## config.mk

```make
export PLATFORM = ihp-sg13g2
export DESIGN_NAME = tc_sched_flat
export DESIGN_NICKNAME = d
export VERILOG_FILES = /design/src/rtl/tc_pkg.sv /design/src/rtl/tc_sched_if.sv /design/src/rtl/tc_tick_timer.sv /design/src/rtl/tc_sched.sv /design/src/flat_wrapper.sv
export SDC_FILE = /design/constraint.sdc
export NUM_CORES = 1
export LEC_CHECK = 0
export BUFFER_PORTS_ARGS = -buffer_cell sg13g2_buf_2
export CORE_UTILIZATION = 50
export DETAILED_ROUTE_END_ITERATION = 12
export PLACE_DENSITY = 0.86
export RECOVER_POWER = 25
export SYNTH_ARGS = -nofsm -noshare
export SYNTH_HDL_FRONTEND = slang
export SYNTH_SLANG_ARGS = --single-unit
export TNS_END_PERCENT = 30
```

## constraint.sdc

```tcl
create_clock -name i_clk -period 1.5 [get_ports i_clk]
set_input_delay 0 -clock i_clk [delete_from_list [all_inputs] [get_ports i_clk]]
set_output_delay 0 -clock i_clk [all_outputs]
set_load 0.01 [all_outputs]
```

## src/rtl/tc_pkg.sv

```systemverilog
// tc_pkg: shared state type, widths and error-bit positions for the
// thermocouple measurement scheduler.
package tc_pkg;

    typedef enum logic [1:0] {
        ST_IDLE,
        ST_CONV,
        ST_CALC
    } tc_sched_state_t;

    localparam int TC_CODE_W      = 10;
    localparam int TC_TEMP_W      = 16;
    localparam int TC_ERR_TIMEOUT = 0;
    localparam int TC_ERR_OVERRUN = 1;
    localparam int TC_ACC_W       = 18;

    // Four-sample mean, truncated toward zero.
    function automatic logic [TC_TEMP_W-1:0] tc_avg4(
        input logic [TC_ACC_W-1:0] sum
    );
        return sum[TC_ACC_W-1:2];
    endfunction

endpackage

```

## src/rtl/tc_sched_if.sv

```systemverilog
// tc_sched_if: ADC, tc_calc and publish signals of the scheduler.
// slave is the scheduler view, master the surrounding-logic view.
interface tc_sched_if;
    import tc_pkg::*;

    logic                 i_en;
    logic                 o_adc_start;
    logic                 i_adc_valid;
    logic [TC_CODE_W-1:0] i_adc_code;
    logic                 o_calc_start;
    logic [TC_CODE_W-1:0] o_calc_code;
    logic [TC_TEMP_W-1:0] i_calc_temp;
    logic                 i_calc_done;
    logic [TC_TEMP_W-1:0] o_temp;
    logic                 o_valid;
    logic [1:0]           o_err;
    logic                 i_err_clr;

    modport slave (
        input  i_en,
        input  i_adc_valid,
        input  i_adc_code,
        input  i_calc_temp,
        input  i_calc_done,
        input  i_err_clr,
        output o_adc_start,
        output o_calc_start,
        output o_calc_code,
        output o_temp,
        output o_valid,
        output o_err
    );

    modport master (
        output i_en,
        output i_adc_valid,
        output i_adc_code,
        output i_calc_temp,
        output i_calc_done,
        output i_err_clr,
        input  o_adc_start,
        input  o_calc_start,
        input  o_calc_code,
        input  o_temp,
        input  o_valid,
        input  o_err
    );

endinterface

```

## src/rtl/tc_tick_timer.sv

```systemverilog
// tc_tick_timer: free-running 0..PERIOD-1 counter while enabled, held at 0
// otherwise; tick_o marks the last count of each period.
module tc_tick_timer #(
    parameter int PERIOD = 1000
) (
    input  logic clk_i,
    input  logic rst_i,
    input  logic en_i,
    output logic tick_o
);

    localparam logic [15:0] LAST = 16'(PERIOD - 1);

    logic [15:0] cnt_q, cnt_d;

    always_comb begin
        cnt_d = '0;
        if (en_i && (cnt_q != LAST)) begin
            cnt_d = cnt_q + 16'd1;
        end
    end

    always_ff @(posedge clk_i or posedge rst_i) begin
        if (rst_i) begin
            cnt_q <= '0;
        end else begin
            cnt_q <= cnt_d;
        end
    end

    assign tick_o = en_i && (cnt_q == LAST);

endmodule

```

## src/rtl/tc_sched.sv

```systemverilog
// tc_sched: periodic ADC request -> tc_calc -> registered temperature.
// Define TC_SCHED_AVG_EN to publish the mean of every four captures.
module tc_sched
    import tc_pkg::*;
#(
    parameter int PERIOD  = 1000,
    parameter int TIMEOUT = 64
) (
    input  logic      i_clk,
    input  logic      i_rst,
    tc_sched_if.slave bus
);

    localparam logic [7:0] WAIT_LAST = 8'(TIMEOUT - 1);

    tc_sched_state_t      state_q, state_d;
    logic [7:0]           wait_q, wait_d;
    logic                 adc_start_q, adc_start_d;
    logic                 calc_start_q, calc_start_d;
    logic [TC_CODE_W-1:0] code_q, code_d;
    logic [TC_TEMP_W-1:0] temp_q, temp_d;
    logic                 valid_q, valid_d;
    logic [1:0]           err_q, err_d, err_set;
    logic                 tick, wait_last, capture, timeout;

    tc_tick_timer #(
        .PERIOD (PERIOD)
    ) u_timer (
        .clk_i  (i_clk),
        .rst_i  (i_rst),
        .en_i   (bus.i_en),
        .tick_o (tick)
    );

    assign wait_last = (wait_q == WAIT_LAST);

    always_comb begin
        state_d      = state_q;
        wait_d       = wait_q + 8'd1;
        adc_start_d  = 1'b0;
        calc_start_d = 1'b0;
        code_d       = code_q;
        capture      = 1'b0;
        timeout      = 1'b0;
        unique case (state_q)
            ST_IDLE: begin
                wait_d = '0;
                if (tick) begin
                    state_d     = ST_CONV;
                    adc_start_d = 1'b1;
                end
            end
            ST_CONV: begin
                if (bus.i_adc_valid) begin
                    code_d       = bus.i_adc_code;
                    calc_start_d = 1'b1;
                    state_d      = ST_CALC;
                end else if (wait_last) begin
                    timeout = 1'b1;
                    state_d = ST_IDLE;
                end
            end
            ST_CALC: begin
                if (bus.i_calc_done) begin
                    capture = 1'b1;
                    state_d = ST_IDLE;
                end else if (wait_last) begin
                    timeout = 1'b1;
                    state_d = ST_IDLE;
                end
            end
            default: state_d = ST_IDLE;
        endcase
        // wait counter restarts on every state entry
        if (state_d != state_q) begin
            wait_d = '0;
        end
    end

    always_comb begin
        err_set                 = 2'b00;
        err_set[TC_ERR_TIMEOUT] = timeout;
        err_set[TC_ERR_OVERRUN] = tick && (state_q != ST_IDLE);
        err_d = (bus.i_err_clr ? 2'b00 : err_q) | err_set;
    end

`ifdef TC_SCHED_AVG_EN
    logic [TC_ACC_W-1:0] acc_q, acc_d, sum;
    logic [1:0]          cnt_q, cnt_d;

    always_comb begin
        acc_d   = acc_q;
        cnt_d   = cnt_q;
        temp_d  = temp_q;
        valid_d = 1'b0;
        sum     = acc_q + TC_ACC_W'(bus.i_calc_temp);
        if (timeout) begin
            acc_d = '0;
            cnt_d = '0;
        end else if (capture) begin
            if (cnt_q == 2'd3) begin
                temp_d  = tc_avg4(sum);
                valid_d = 1'b1;
                acc_d   = '0;
                cnt_d   = '0;
            end else begin
                acc_d = sum;
                cnt_d = cnt_q + 2'd1;
            end
        end
    end

    always_ff @(posedge i_clk or posedge i_rst) begin
        if (i_rst) begin
            acc_q <= '0;
            cnt_q <= '0;
        end else begin
            acc_q <= acc_d;
            cnt_q <= cnt_d;
        end
    end
`else
    always_comb begin
        temp_d  = temp_q;
        valid_d = 1'b0;
        if (capture) begin
            temp_d  = bus.i_calc_temp;
            valid_d = 1'b1;
        end
    end
`endif

    always_ff @(posedge i_clk or posedge i_rst) begin
        if (i_rst) begin
            state_q      <= ST_IDLE;
            wait_q       <= '0;
            adc_start_q  <= 1'b0;
            calc_start_q <= 1'b0;
            code_q       <= '0;
            temp_q       <= '0;
            valid_q      <= 1'b0;
            err_q        <= 2'b00;
        end else begin
            state_q      <= state_d;
            wait_q       <= wait_d;
            adc_start_q  <= adc_start_d;
            calc_start_q <= calc_start_d;
            code_q       <= code_d;
            temp_q       <= temp_d;
            valid_q      <= valid_d;
            err_q        <= err_d;
        end
    end

    assign bus.o_adc_start  = adc_start_q;
    assign bus.o_calc_start = calc_start_q;
    assign bus.o_calc_code  = code_q;
    assign bus.o_temp       = temp_q;
    assign bus.o_valid      = valid_q;
    assign bus.o_err        = err_q;

endmodule
```

## src/flat_wrapper.sv

```systemverilog
// flat-port wrapper written by rule: the top's interface ports become plain ports
module tc_sched_flat import tc_pkg::*;
#(
    parameter int PERIOD  = 1000,
    parameter int TIMEOUT = 64
)
  (i_clk, i_rst, bus_i_en, bus_i_adc_valid, bus_i_adc_code, bus_i_calc_temp, bus_i_calc_done, bus_i_err_clr, bus_o_adc_start, bus_o_calc_start, bus_o_calc_code, bus_o_temp, bus_o_valid, bus_o_err);
  tc_sched_if bus_i ();
  input  logic i_clk;
  input  logic i_rst;
  input wire logic [$bits(bus_i.i_en)-1:0] bus_i_en;
  input wire logic [$bits(bus_i.i_adc_valid)-1:0] bus_i_adc_valid;
  input wire logic [$bits(bus_i.i_adc_code)-1:0] bus_i_adc_code;
  input wire logic [$bits(bus_i.i_calc_temp)-1:0] bus_i_calc_temp;
  input wire logic [$bits(bus_i.i_calc_done)-1:0] bus_i_calc_done;
  input wire logic [$bits(bus_i.i_err_clr)-1:0] bus_i_err_clr;
  output wire logic [$bits(bus_i.o_adc_start)-1:0] bus_o_adc_start;
  output wire logic [$bits(bus_i.o_calc_start)-1:0] bus_o_calc_start;
  output wire logic [$bits(bus_i.o_calc_code)-1:0] bus_o_calc_code;
  output wire logic [$bits(bus_i.o_temp)-1:0] bus_o_temp;
  output wire logic [$bits(bus_i.o_valid)-1:0] bus_o_valid;
  output wire logic [$bits(bus_i.o_err)-1:0] bus_o_err;
  assign bus_i.i_en = bus_i_en;
  assign bus_i.i_adc_valid = bus_i_adc_valid;
  assign bus_i.i_adc_code = bus_i_adc_code;
  assign bus_i.i_calc_temp = bus_i_calc_temp;
  assign bus_i.i_calc_done = bus_i_calc_done;
  assign bus_i.i_err_clr = bus_i_err_clr;
  assign bus_o_adc_start = bus_i.o_adc_start;
  assign bus_o_calc_start = bus_i.o_calc_start;
  assign bus_o_calc_code = bus_i.o_calc_code;
  assign bus_o_temp = bus_i.o_temp;
  assign bus_o_valid = bus_i.o_valid;
  assign bus_o_err = bus_i.o_err;
  tc_sched #(.PERIOD(PERIOD), .TIMEOUT(TIMEOUT)) u_core (.i_clk(i_clk), .i_rst(i_rst), .bus(bus_i));
endmodule
```

==> impl_metrics.json, run 1 <==
{
  "status": "finished with violations",
  "violations": "fanout limit",
  "setup_violations": 0,
  "htree_levels": 4,
  "hold_viol_final": 0,
  "post-place-ws_ps": 307,
  "arrival_ps": 1620,
  "critPathRequiredTime_ps": 1700,
  "crit_family": "simple AND/OR/NAND/NOR gates",
  "routed_via_density": 5.50,
  "irDropWorstVdd_mv": 5.15,
  "synth_top_area_share": 0.625,
  "fin_setup_tns_ps": 0,
  "synthMostInstantiatedCell": "dfrbpq_1",
  "ioPinCount": 63,
  "worstPathMaxFanout": 6,
  "finalCritPeriodShare": 0.942,
  "overflow": 0,
  "antenna_found_initial": 0,
  "power_switching_share": 0.149,
  "rows": 24,
  "clk_path_buf_depth": 2,
  "p_leak_nw": 211,
  "first_iter_violations": 102,
  "fillers": 343,
  "critPathKind": "flop to flop",
  "syn_area_per_cell_sq_um": 22.3,
  "cts.clk_slew.worst_paths_ps": 30,
  "dp_hpwl_um": 5730,
  "p_int_w": 0.00309,
  "pwr-share-comb": 0.058,
  "synth_flop_cell": "dfrbpq_1",
  "synth_cell_types": 27,
  "drt_first_pass_iters": 4,
  "die_area_sq_um": 16800,
  "num_antenna_cells": 0,
  "track_usage": 0.0734,
  "slew-limit-headroom": 0.856,
  "syn_nets": 232,
  "die_h_um": 130,
  "wl_um": 8180,
  "crit_path_end_kind": "flop",
  "slew_viol_final": 0,
  "crit_slowest_cell": "dlygate4sd3_1",
  "fmax_ghz": 0.708,
  "worst_slack_ps": 86.8,
  "cts_buffers": 17,
  "rsz0062_at_grt": "false",
  "ys_seq_elements": 57,
  "synth_area_leaders": "dfrbpq_1 62%, mux2_1 11%, xnor2_1 3.9%, xor2_1 2.6%, nor2_2 2.4%",
  "cts_sinks": 57,
  "p_per_area_nw_per_um2": 602,
  "insertion_delay_ps": 320,
  "worstPathBufferInverterCount": 1,
  "cp-start-kind": "flop",
  "power_switching_w": 0.000541,
  "critPathMaxStageDelay_ps": 390,
  "r2r_setup_slack_ps": 90,
  "reg2reg_from": "u_core.u_timer.cnt_q[0]",
  "syn_inst": 200,
  "fp.dieW_um": 130,
  "grt_start_max_net_pins": 17,
  "syn_area_sq_um": 4470,
  "worstHoldPathType": "input pin to asynchronous set/reset pin",
  "port_buffers": 62,
  "power.share.clock": 0.343,
  "grt_pass1_vias": 1955,
  "worst_slew_pin_slew_ps": 361,
  "ant_nets": 0,
  "initial_utilization": 0.524,
  "design.core.area_sq_um": 8530,
  "layout-drive-gt1-share": 0.287,
  "yosys.area.top_type": "dfrbpq_1",
  "syn_to_final_growth_pct": 34.9,
  "final_area_sq_um": 6030,
  "drv_fanout": 1,
  "nets": 355,
  "tap_cells": 0,
  "place_congestion": 0.586,
  "yosys_warnings": 1,
  "grt_pass1_wl_um": 12900,
  "cap_violations": 0,
  "vias": 1803,
  "pwr-share-seq": 0.599,
  "finClkSkew_ps": 5.23,
  "worstSetupStartpoint": "u_core.u_timer.cnt_q[0]",
  "wire_per_inst_um": 24.9,
  "total_power_w": 0.00363,
  "worstPathCellList": "nand3_1, or2_1, or2_2, o21ai_1, dlygate4sd3_1",
  "drc": 0,
  "clock-root-buffer": "buf_4",
  "ys_seq_area_frac": 0.625,
  "cts_tree": "built",
  "place_area_sq_um": 5090,
  "period_needed_ps": 1410,
  "netlist_top_cells_count": "57 x dfrbpq_1, 26 x mux2_1, 14 x nor2_1, 12 x xnor2_1"
}
-- final cells by class --
cell class	instances	area (sq um)	share of cell area
Sequential cell	57	2790	0.463
Multi-Input combinational cell	128	1570	0.260
Timing Repair Buffer	109	1180	0.197
Clock buffer	17	392	0.0650
Inverter	10	54.4	0.00903
Clock inverter	7	38.1	0.00632
-- sequential cells by signal (all words and copies together) (netlist names) --
signal	count
u_core.bus.o_valid	1
u_core.state_q	2
u_core.bus.o_temp	16
u_core.wait_q	8
u_core.bus.o_adc_start	1
u_core.bus.o_calc_start	1
u_core.bus.o_err	2
u_core.u_timer.cnt_q	16
u_core.bus.o_calc_code	10
-- layout by cell type, fill, tap and decap left out, drive strengths merged, types with 2 or more instances in the layout --
| cell | Yosys | layout |
|---|---|---|
| xnor2 | 12 | 12 |
| nor2 | 24 | 24 |
| xor2 | 8 | 8 |
| nor2b | 2 | 2 |
| nand3 | 7 | 7 |
| nand4 | 8 | 8 |
| or2 | 5 | 5 |
| nand2b | 2 | 2 |
| nor3 | 6 | 6 |
| buf | 5 | 95 |
| dfrbpq | 57 | 57 |
| o21ai | 6 | 6 |
| dlygate4sd3 | 0 | 31 |
| nor4 | 4 | 4 |
| and4 | 2 | 2 |
| inv | 10 | 17 |
| a21oi | 3 | 3 |
| mux2 | 26 | 26 |
| nand2 | 9 | 9 |
-- what timing repair did --
item	CTS	global route
resized for setup	0	0
setup buffers	0	0
hold buffers	31	0
hold endpoints to repair	34	0
-- logic make-up (layout without fill, tap and decap cells) --
family          count (synthesis)  count (layout)  synth area share
xor+xnor                       20              20            0.0650
flops                          57              57             0.625
compound gates                 11              11            0.0235
buf+inv                        15             143            0.0248
simple gates                   71              71             0.156
mux                            26              26             0.106
-- worst register-to-register path: cells and delay by family (launching register included) --
| family | cells | stage delay (ps) |
|---|---|---|
| DFF | 1 | 240 |
| and+or+nand+nor | 3 | 580 |
| buffers and inverters | 1 | 390 |
| AOI/OAI and AO/OA | 1 | 100 |
-- power by group through the flow --
stage / registers, W / logic, W / clock network [W]
2_1_floorplan: 0.00220 / 0.0000576 / 0
3_3_place_gp: 0.00219 / 0.000158 / 0
3_5_place_dp: 0.00219 / 0.000164 / 0
4_1_cts: 0.00217 / 0.000211 / 0.00127
5_1_grt: 0.00218 / 0.000229 / 0.00134
6_report: 0.00217 / 0.000211 / 0.00124
-- worst paths after layout --
kind | end | cells after the start
min in group i_clk | u_core.bus.o_calc_code[4] | 3
max reg2reg | u_core.bus.o_err[1] | 5
max in group asynchronous | u_core.bus.o_calc_code[3] | 4
min | u_core.bus.o_temp[6] | 2
min reg2reg | u_core.state_q[0] | 1
max | u_core.bus.o_err[1] | 5
-- per-stage QoR --
step / hold slack, ps / util / instances
floorplan: 111 / - / 200
global placement: 192 / 0.597 / 273
detailed placement: 193 / 0.597 / 273
CTS: 3.76 / 0.706 / 328
global route: 7.66 / 0.706 / 328
finish: 11.9 / 0.706 / 328
-- per-layer routing --
metal / global-route usage / wire length, um / up-vias
Metal1: - / - / 983
Metal2: 0.187 / 4610 / 791
Metal3: 0.114 / 3400 / 29
Metal4: 0.00143 / 168 / 0
Metal5: 0 / 0 / -
Note: power is estimated with default switching activity, not from simulation.
==> run 2, diff against run 1 <==
Settings changed: MAX_ROUTING_LAYER set to Metal4.
==> run 2 against run 1 <==
  * The run still ends with fanout limit unresolved
  * Via count is 1.3% higher
  * Total power hardly changed
  * Sequential power hardly changed
  * Register-to-register slack hardly changed
  * Clock power hardly changed
  * Worst setup slack hardly changed
  * Fmax hardly changed
  * Clock-buffer cell count stayed put
  * First-iteration DRC count is 9.8% lower
  * Core utilization stayed put
  * Largest cell class unchanged
==> impl_metrics.json, run 2 (synthesized netlist as in run 1, its figures left out) <==
{
  "fmax_ghz": 0.708,
  "r2r_setup_slack_ps": 90,
  "place_area_sq_um": 5090,
  "fillers": 343,
  "power_switching_w": 0.000542,
  "overflow": 0,
  "critPathMaxStageDelay_ps": 390,
  "crit_slowest_cell": "dlygate4sd3_1",
  "cts_sinks": 57,
  "final_area_sq_um": 6030,
  "cts_resized": 0,
  "nets": 355,
  "initial_utilization": 0.524,
  "cts_buffers": 17,
  "num_antenna_cells": 0,
  "drv_fanout": 1,
  "track_usage": 0.102,
  "slew-limit-headroom": 0.855,
  "power.share.clock": 0.343,
  "multi_input_comb_area_sq_um": 1570,
  "cts.clk_slew.worst_paths_ps": 30,
  "grt_pass1_vias": 1977,
  "p_int_w": 0.00309,
  "irDropWorstVdd_mv": 5.17,
  "layout_commonest_cell": "buf_2",
  "hold_viol_final": 0,
  "clock-root-buffer": "buf_4",
  "regArea_sq_um": 2790,
  "tap_cells": 0,
  "dpl.cell_count": 273,
  "clk_path_buf_depth": 2,
  "worst_slew_pin_slew_ps": 364,
  "p_per_area_nw_per_um2": 602,
  "worstPathCellList": "nand3_1, or2_1, or2_2, o21ai_1, dlygate4sd3_1",
  "worstHoldPathType": "input pin to asynchronous set/reset pin",
  "place_congestion": 0.736,
  "die_area_sq_um": 16800,
  "finClkSkew_ps": 5.48,
  "first_iter_violations": 92,
  "cts_hold_buf": 31,
  "vias": 1827,
  "pwr-share-seq": 0.598,
  "period_needed_ps": 1410,
  "grt_pass1_wl_um": 12900,
  "p_leak_nw": 211,
  "status": "finished with violations",
  "critPathKind": "flop to flop",
  "cap_violations": 0,
  "crit_path_end_kind": "flop",
  "setup_violations": 0,
  "grt_start_max_net_pins": 17,
  "design.core.area_sq_um": 8530,
  "dp_hpwl_um": 5730,
  "port_buffers": 62,
  "die_h_um": 130,
  "ant_nets": 0,
  "drt_first_pass_iters": 4,
  "htree_levels": 4,
  "wire_per_inst_um": 25.1,
  "arrival_ps": 1620,
  "cp-start-kind": "flop",
  "cts_tree": "built",
  "worstPathMaxFanout": 6,
  "ioPinCount": 63,
  "insertion_delay_ps": 320,
  "wl_um": 8230,
  "antenna_found_initial": 0,
  "layout-drive-gt1-share": 0.287,
  "total_power_w": 0.00363,
  "fin_setup_tns_ps": 0,
  "fp.dieW_um": 130,
  "slew_viol_final": 0,
  "power_switching_share": 0.149,
  "drc": 0,
  "rsz0062_at_grt": "false",
  "post-cts-setup-buffer-count": 0,
  "most-common-layout-cells": "62 x buf_2, 57 x dfrbpq_1, 31 x dlygate4sd3_1, 26 x mux2_1, 17 x inv_1",
  "final_cells": 328,
  "violations": "fanout limit",
  "routed_via_density": 5.57,
  "critPathRequiredTime_ps": 1700,
  "rows": 24,
  "pwr-share-comb": 0.058,
  "finalCritPeriodShare": 0.942,
  "syn_to_final_growth_pct": 34.9,
  "fin_hold_ws_ps": 12.9
}
==> run 2: cell counts in the layout (fill, tap and decap cells not counted) <==
Identical to the previous run, type by type.
==> run 2: power groups by stage <==
stage	logic, W	registers [W]	clock network (W)
final	0.000211	0.00217	0.00125
after global placement	0.000158	0.00219	0
after global routing	0.000229	0.00218	0.00135
after CTS	0.000211	0.00217	0.00127
after floorplan	0.0000576	0.00220	0
after detailed placement	0.000164	0.00219	0
==> run 2: layer usage <==
| layer | global-route usage | wire [um] |
|---|---|---|
| Metal2 | 0.191 | 4580 |
| Metal3 | 0.112 | 3410 |
| Metal4 | 0.00143 | 242 |
| Metal5 | - | 0 |
==> run 2: final timing paths <==
check,startpoint,to,cells after the start
setup / recovery,u_core.u_timer.cnt_q[0],u_core.bus.o_err[1],5
hold / removal,i_rst,u_core.bus.o_temp[6],2
setup reg to reg,u_core.u_timer.cnt_q[0],u_core.bus.o_err[1],5
hold reg to reg,u_core.state_q[1],u_core.state_q[0],1
max in group asynchronous,i_rst,u_core.bus.o_calc_code[3],4
min in group i_clk,bus_i_adc_code[4],u_core.bus.o_calc_code[4],3
==> run 2: stage by stage <==
step           setup WS (ps)  utilization
6_report                86.7        0.706
5_1_grt                 9.45        0.706
4_1_cts                  104        0.706
3_5_place_dp             307        0.597
3_3_place_gp             378        0.597
2_1_floorplan            293            -
==> run 2: area by class of cell <==
| cell class | instances | area share |
|---|---|---|
| clock buffer | 17 | 0.0650 |
| sequential | 57 | 0.463 |
| inverter | 10 | 0.00903 |
| timing repair buffer | 109 | 0.197 |
| clock inverter | 7 | 0.00632 |
| multi-input combinational | 128 | 0.260 |
==> run 2: worst max-delay path, delay by kind of cell, from the launching register on <==
family                 cells  cell delay (ps)
buffers and inverters      1              390
AND/OR/NAND/NOR            3              560
AO/OA/AOI/OAI              1              100
flip-flops                 1              240
==> run 3, diff against run 2 <==
Settings changed: CTS_BUF_LIST set to sg13g2_buf_16.
==> run 3 against run 2 <==
  * The run still ends with fanout limit unresolved
  * Routed wire length grew 7.6%
  * Fmax down 1.1%
  * Worst setup slack got worse by 16 ps
  * Sequential cell count did not move
  * Global-route usage up 0.71 points
  * Clock power up 78%
  * Design area is 5.0% higher
  * Critical path depth unchanged
  * Sequential power is essentially flat
  * Clock-buffer cell count did not move
  * Register-to-register slack lost 20 ps
  * Critical endpoint unchanged
  * Largest cell class unchanged
==> impl_metrics.json, run 3 (synthesized netlist as in run 1, its figures left out) <==
{
  "dr_wl_metal3_um": 3630,
  "vias": 1902,
  "ioPinCount": 63,
  "cp-start-kind": "flop",
  "cts_buffers": 17,
  "hold_viol_final": 0,
  "dp_hpwl_um": 5730,
  "p_leak_nw": 202,
  "cts_sinks": 57,
  "worstHoldPathType": "input pin to flop",
  "overflow": 0,
  "place_congestion": 0.736,
  "worstPathMaxFanout": 5,
  "track_usage": 0.109,
  "grt_pass1_wl_um": 14000,
  "wl_um": 8850,
  "fin_setup_tns_ps": 0,
  "die_area_sq_um": 16800,
  "wl_metal2_um": 4960,
  "fmax_ghz": 0.699,
  "tap_cells": 0,
  "cts.clk_slew.worst_paths_ps": 20,
  "irDropWorstVdd_mv": 10.6,
  "most-common-layout-cells": "57 x buf_2, 57 x dfrbpq_1, 26 x mux2_1, 26 x dlygate4sd3_1, 23 x buf_1",
  "finalCritPeriodShare": 0.953,
  "clk_path_buf_depth": 2,
  "power_switching_share": 0.150,
  "first_iter_violations": 160,
  "p_int_w": 0.00391,
  "multi_input_comb_area_sq_um": 1570,
  "syn_to_final_growth_pct": 41.7,
  "antenna_found_initial": 0,
  "rows": 24,
  "pwr-share-comb": 0.044,
  "ant_nets": 0,
  "insertion_delay_ps": 210,
  "slew_viol_final": 0,
  "worst_slew_pin_slew_ps": 363,
  "critPathKind": "flop to flop",
  "layout-drive-gt1-share": 0.274,
  "pwr-share-seq": 0.472,
  "cts_tree": "built",
  "finClkSkew_ps": 2.96,
  "slew-limit-headroom": 0.855,
  "status": "finished with violations",
  "p_per_area_nw_per_um2": 727,
  "drv_fanout": 1,
  "initial_utilization": 0.524,
  "metal4WireLength_um": 273,
  "grt_pass1_vias": 2049,
  "design.core.area_sq_um": 8530,
  "rsz0062_at_grt": "false",
  "power_switching_w": 0.000692,
  "crit_path_end_kind": "flop",
  "final_core_util": 0.742,
  "violations": "fanout limit",
  "routed_via_density": 5.85,
  "drc": 0,
  "grt_start_max_net_pins": 17,
  "regArea_sq_um": 2790,
  "critPathRequiredTime_ps": 1590,
  "arrival_ps": 1520,
  "power.share.clock": 0.483,
  "wire_per_inst_um": 27.2,
  "port_buffers": 62,
  "nets": 352,
  "die_h_um": 130,
  "hp-start": "bus_i_adc_code[7]",
  "reg2reg_from": "u_core.u_timer.cnt_q[3]",
  "cts_resized": 0,
  "setup_violations": 0,
  "fillers": 319,
  "drt_first_pass_iters": 4,
  "clock-root-buffer": "buf_16",
  "worstSetupStartpoint": "u_core.u_timer.cnt_q[3]",
  "cap_violations": 0,
  "fp.dieW_um": 130,
  "htree_levels": 4,
  "period_needed_ps": 1430,
  "num_antenna_cells": 0
}
## run 3: cell count changes in the layout (fill, tap and decap cells not counted), sizes merged
cell | previous run | this run
dlygate4sd3 | 31 | 26
buf | 95 | 97
## run 3: timing repair
item,4_1_cts,5_1_grt
endpoints found under the setup margin,0,1
hold buffers,26,0
hold endpoints to repair,26,0
setup buffers,0,2
## run 3: cell type report
class	count	area share
clock buffers	17	0.122
clock inverters	7	0.00602
inverters	10	0.00860
multi-input cells	128	0.247
flip-flops and latches	57	0.441
repair buffers	106	0.175
## run 3: final timing paths
kind / end / slack, ps / depth (start not counted)
min in group asynchronous: u_core.bus.o_temp[2] / 130 / 2
max: u_core.bus.o_err[1] / 70 / 5
max reg2reg: u_core.bus.o_err[1] / 70 / 5
max in group asynchronous: u_core.u_timer.cnt_q[12] / 840 / 4
min: u_core.bus.o_calc_code[7] / 7 / 2
min reg2reg: u_core.bus.o_err[0] / 300 / 2
## run 3: metal layers
metal   vias up  share of wire  global-route usage
Metal5        -              0                   -
Metal4        0          0.031                   0
Metal3       54           0.41               0.116
Metal2      874           0.56               0.210
Metal1      974              -                   -
## run 3: critical path, cell delays in order, from the launching register on
cell	delay (ps)
dfrbpq_1	230
nor4_2	160
nand4_1	250
or2_2	200
o21ai_1	90
dlygate4sd3_1	380
## run 3: power by group through the flow
stage	clock (W)	sequential, W	combinational, W
finish	0.00223	0.00218	0.000204
global route	0.00231	0.00218	0.000220
CTS	0.00224	0.00218	0.000204
detailed placement	0	0.00219	0.000164
global placement	0	0.00219	0.000158
floorplan	0	0.00220	0.0000576
## run 3: stage by stage
stage | power, W | hold slack [ps] | cells | setup WS [ps] | area (sq um)
detailed placement | 0.00235 | 193 | 273 | 307 | 5090
floorplan | 0.00225 | 111 | 200 | 293 | 4470
CTS | 0.00462 | 0.279 | 323 | 106 | 6330
global route | 0.00472 | 4.93 | 325 | 3.59 | 6330
global placement | 0.00234 | 192 | 273 | 378 | 5090
finish | 0.00460 | 7.18 | 325 | 70.4 | 6330
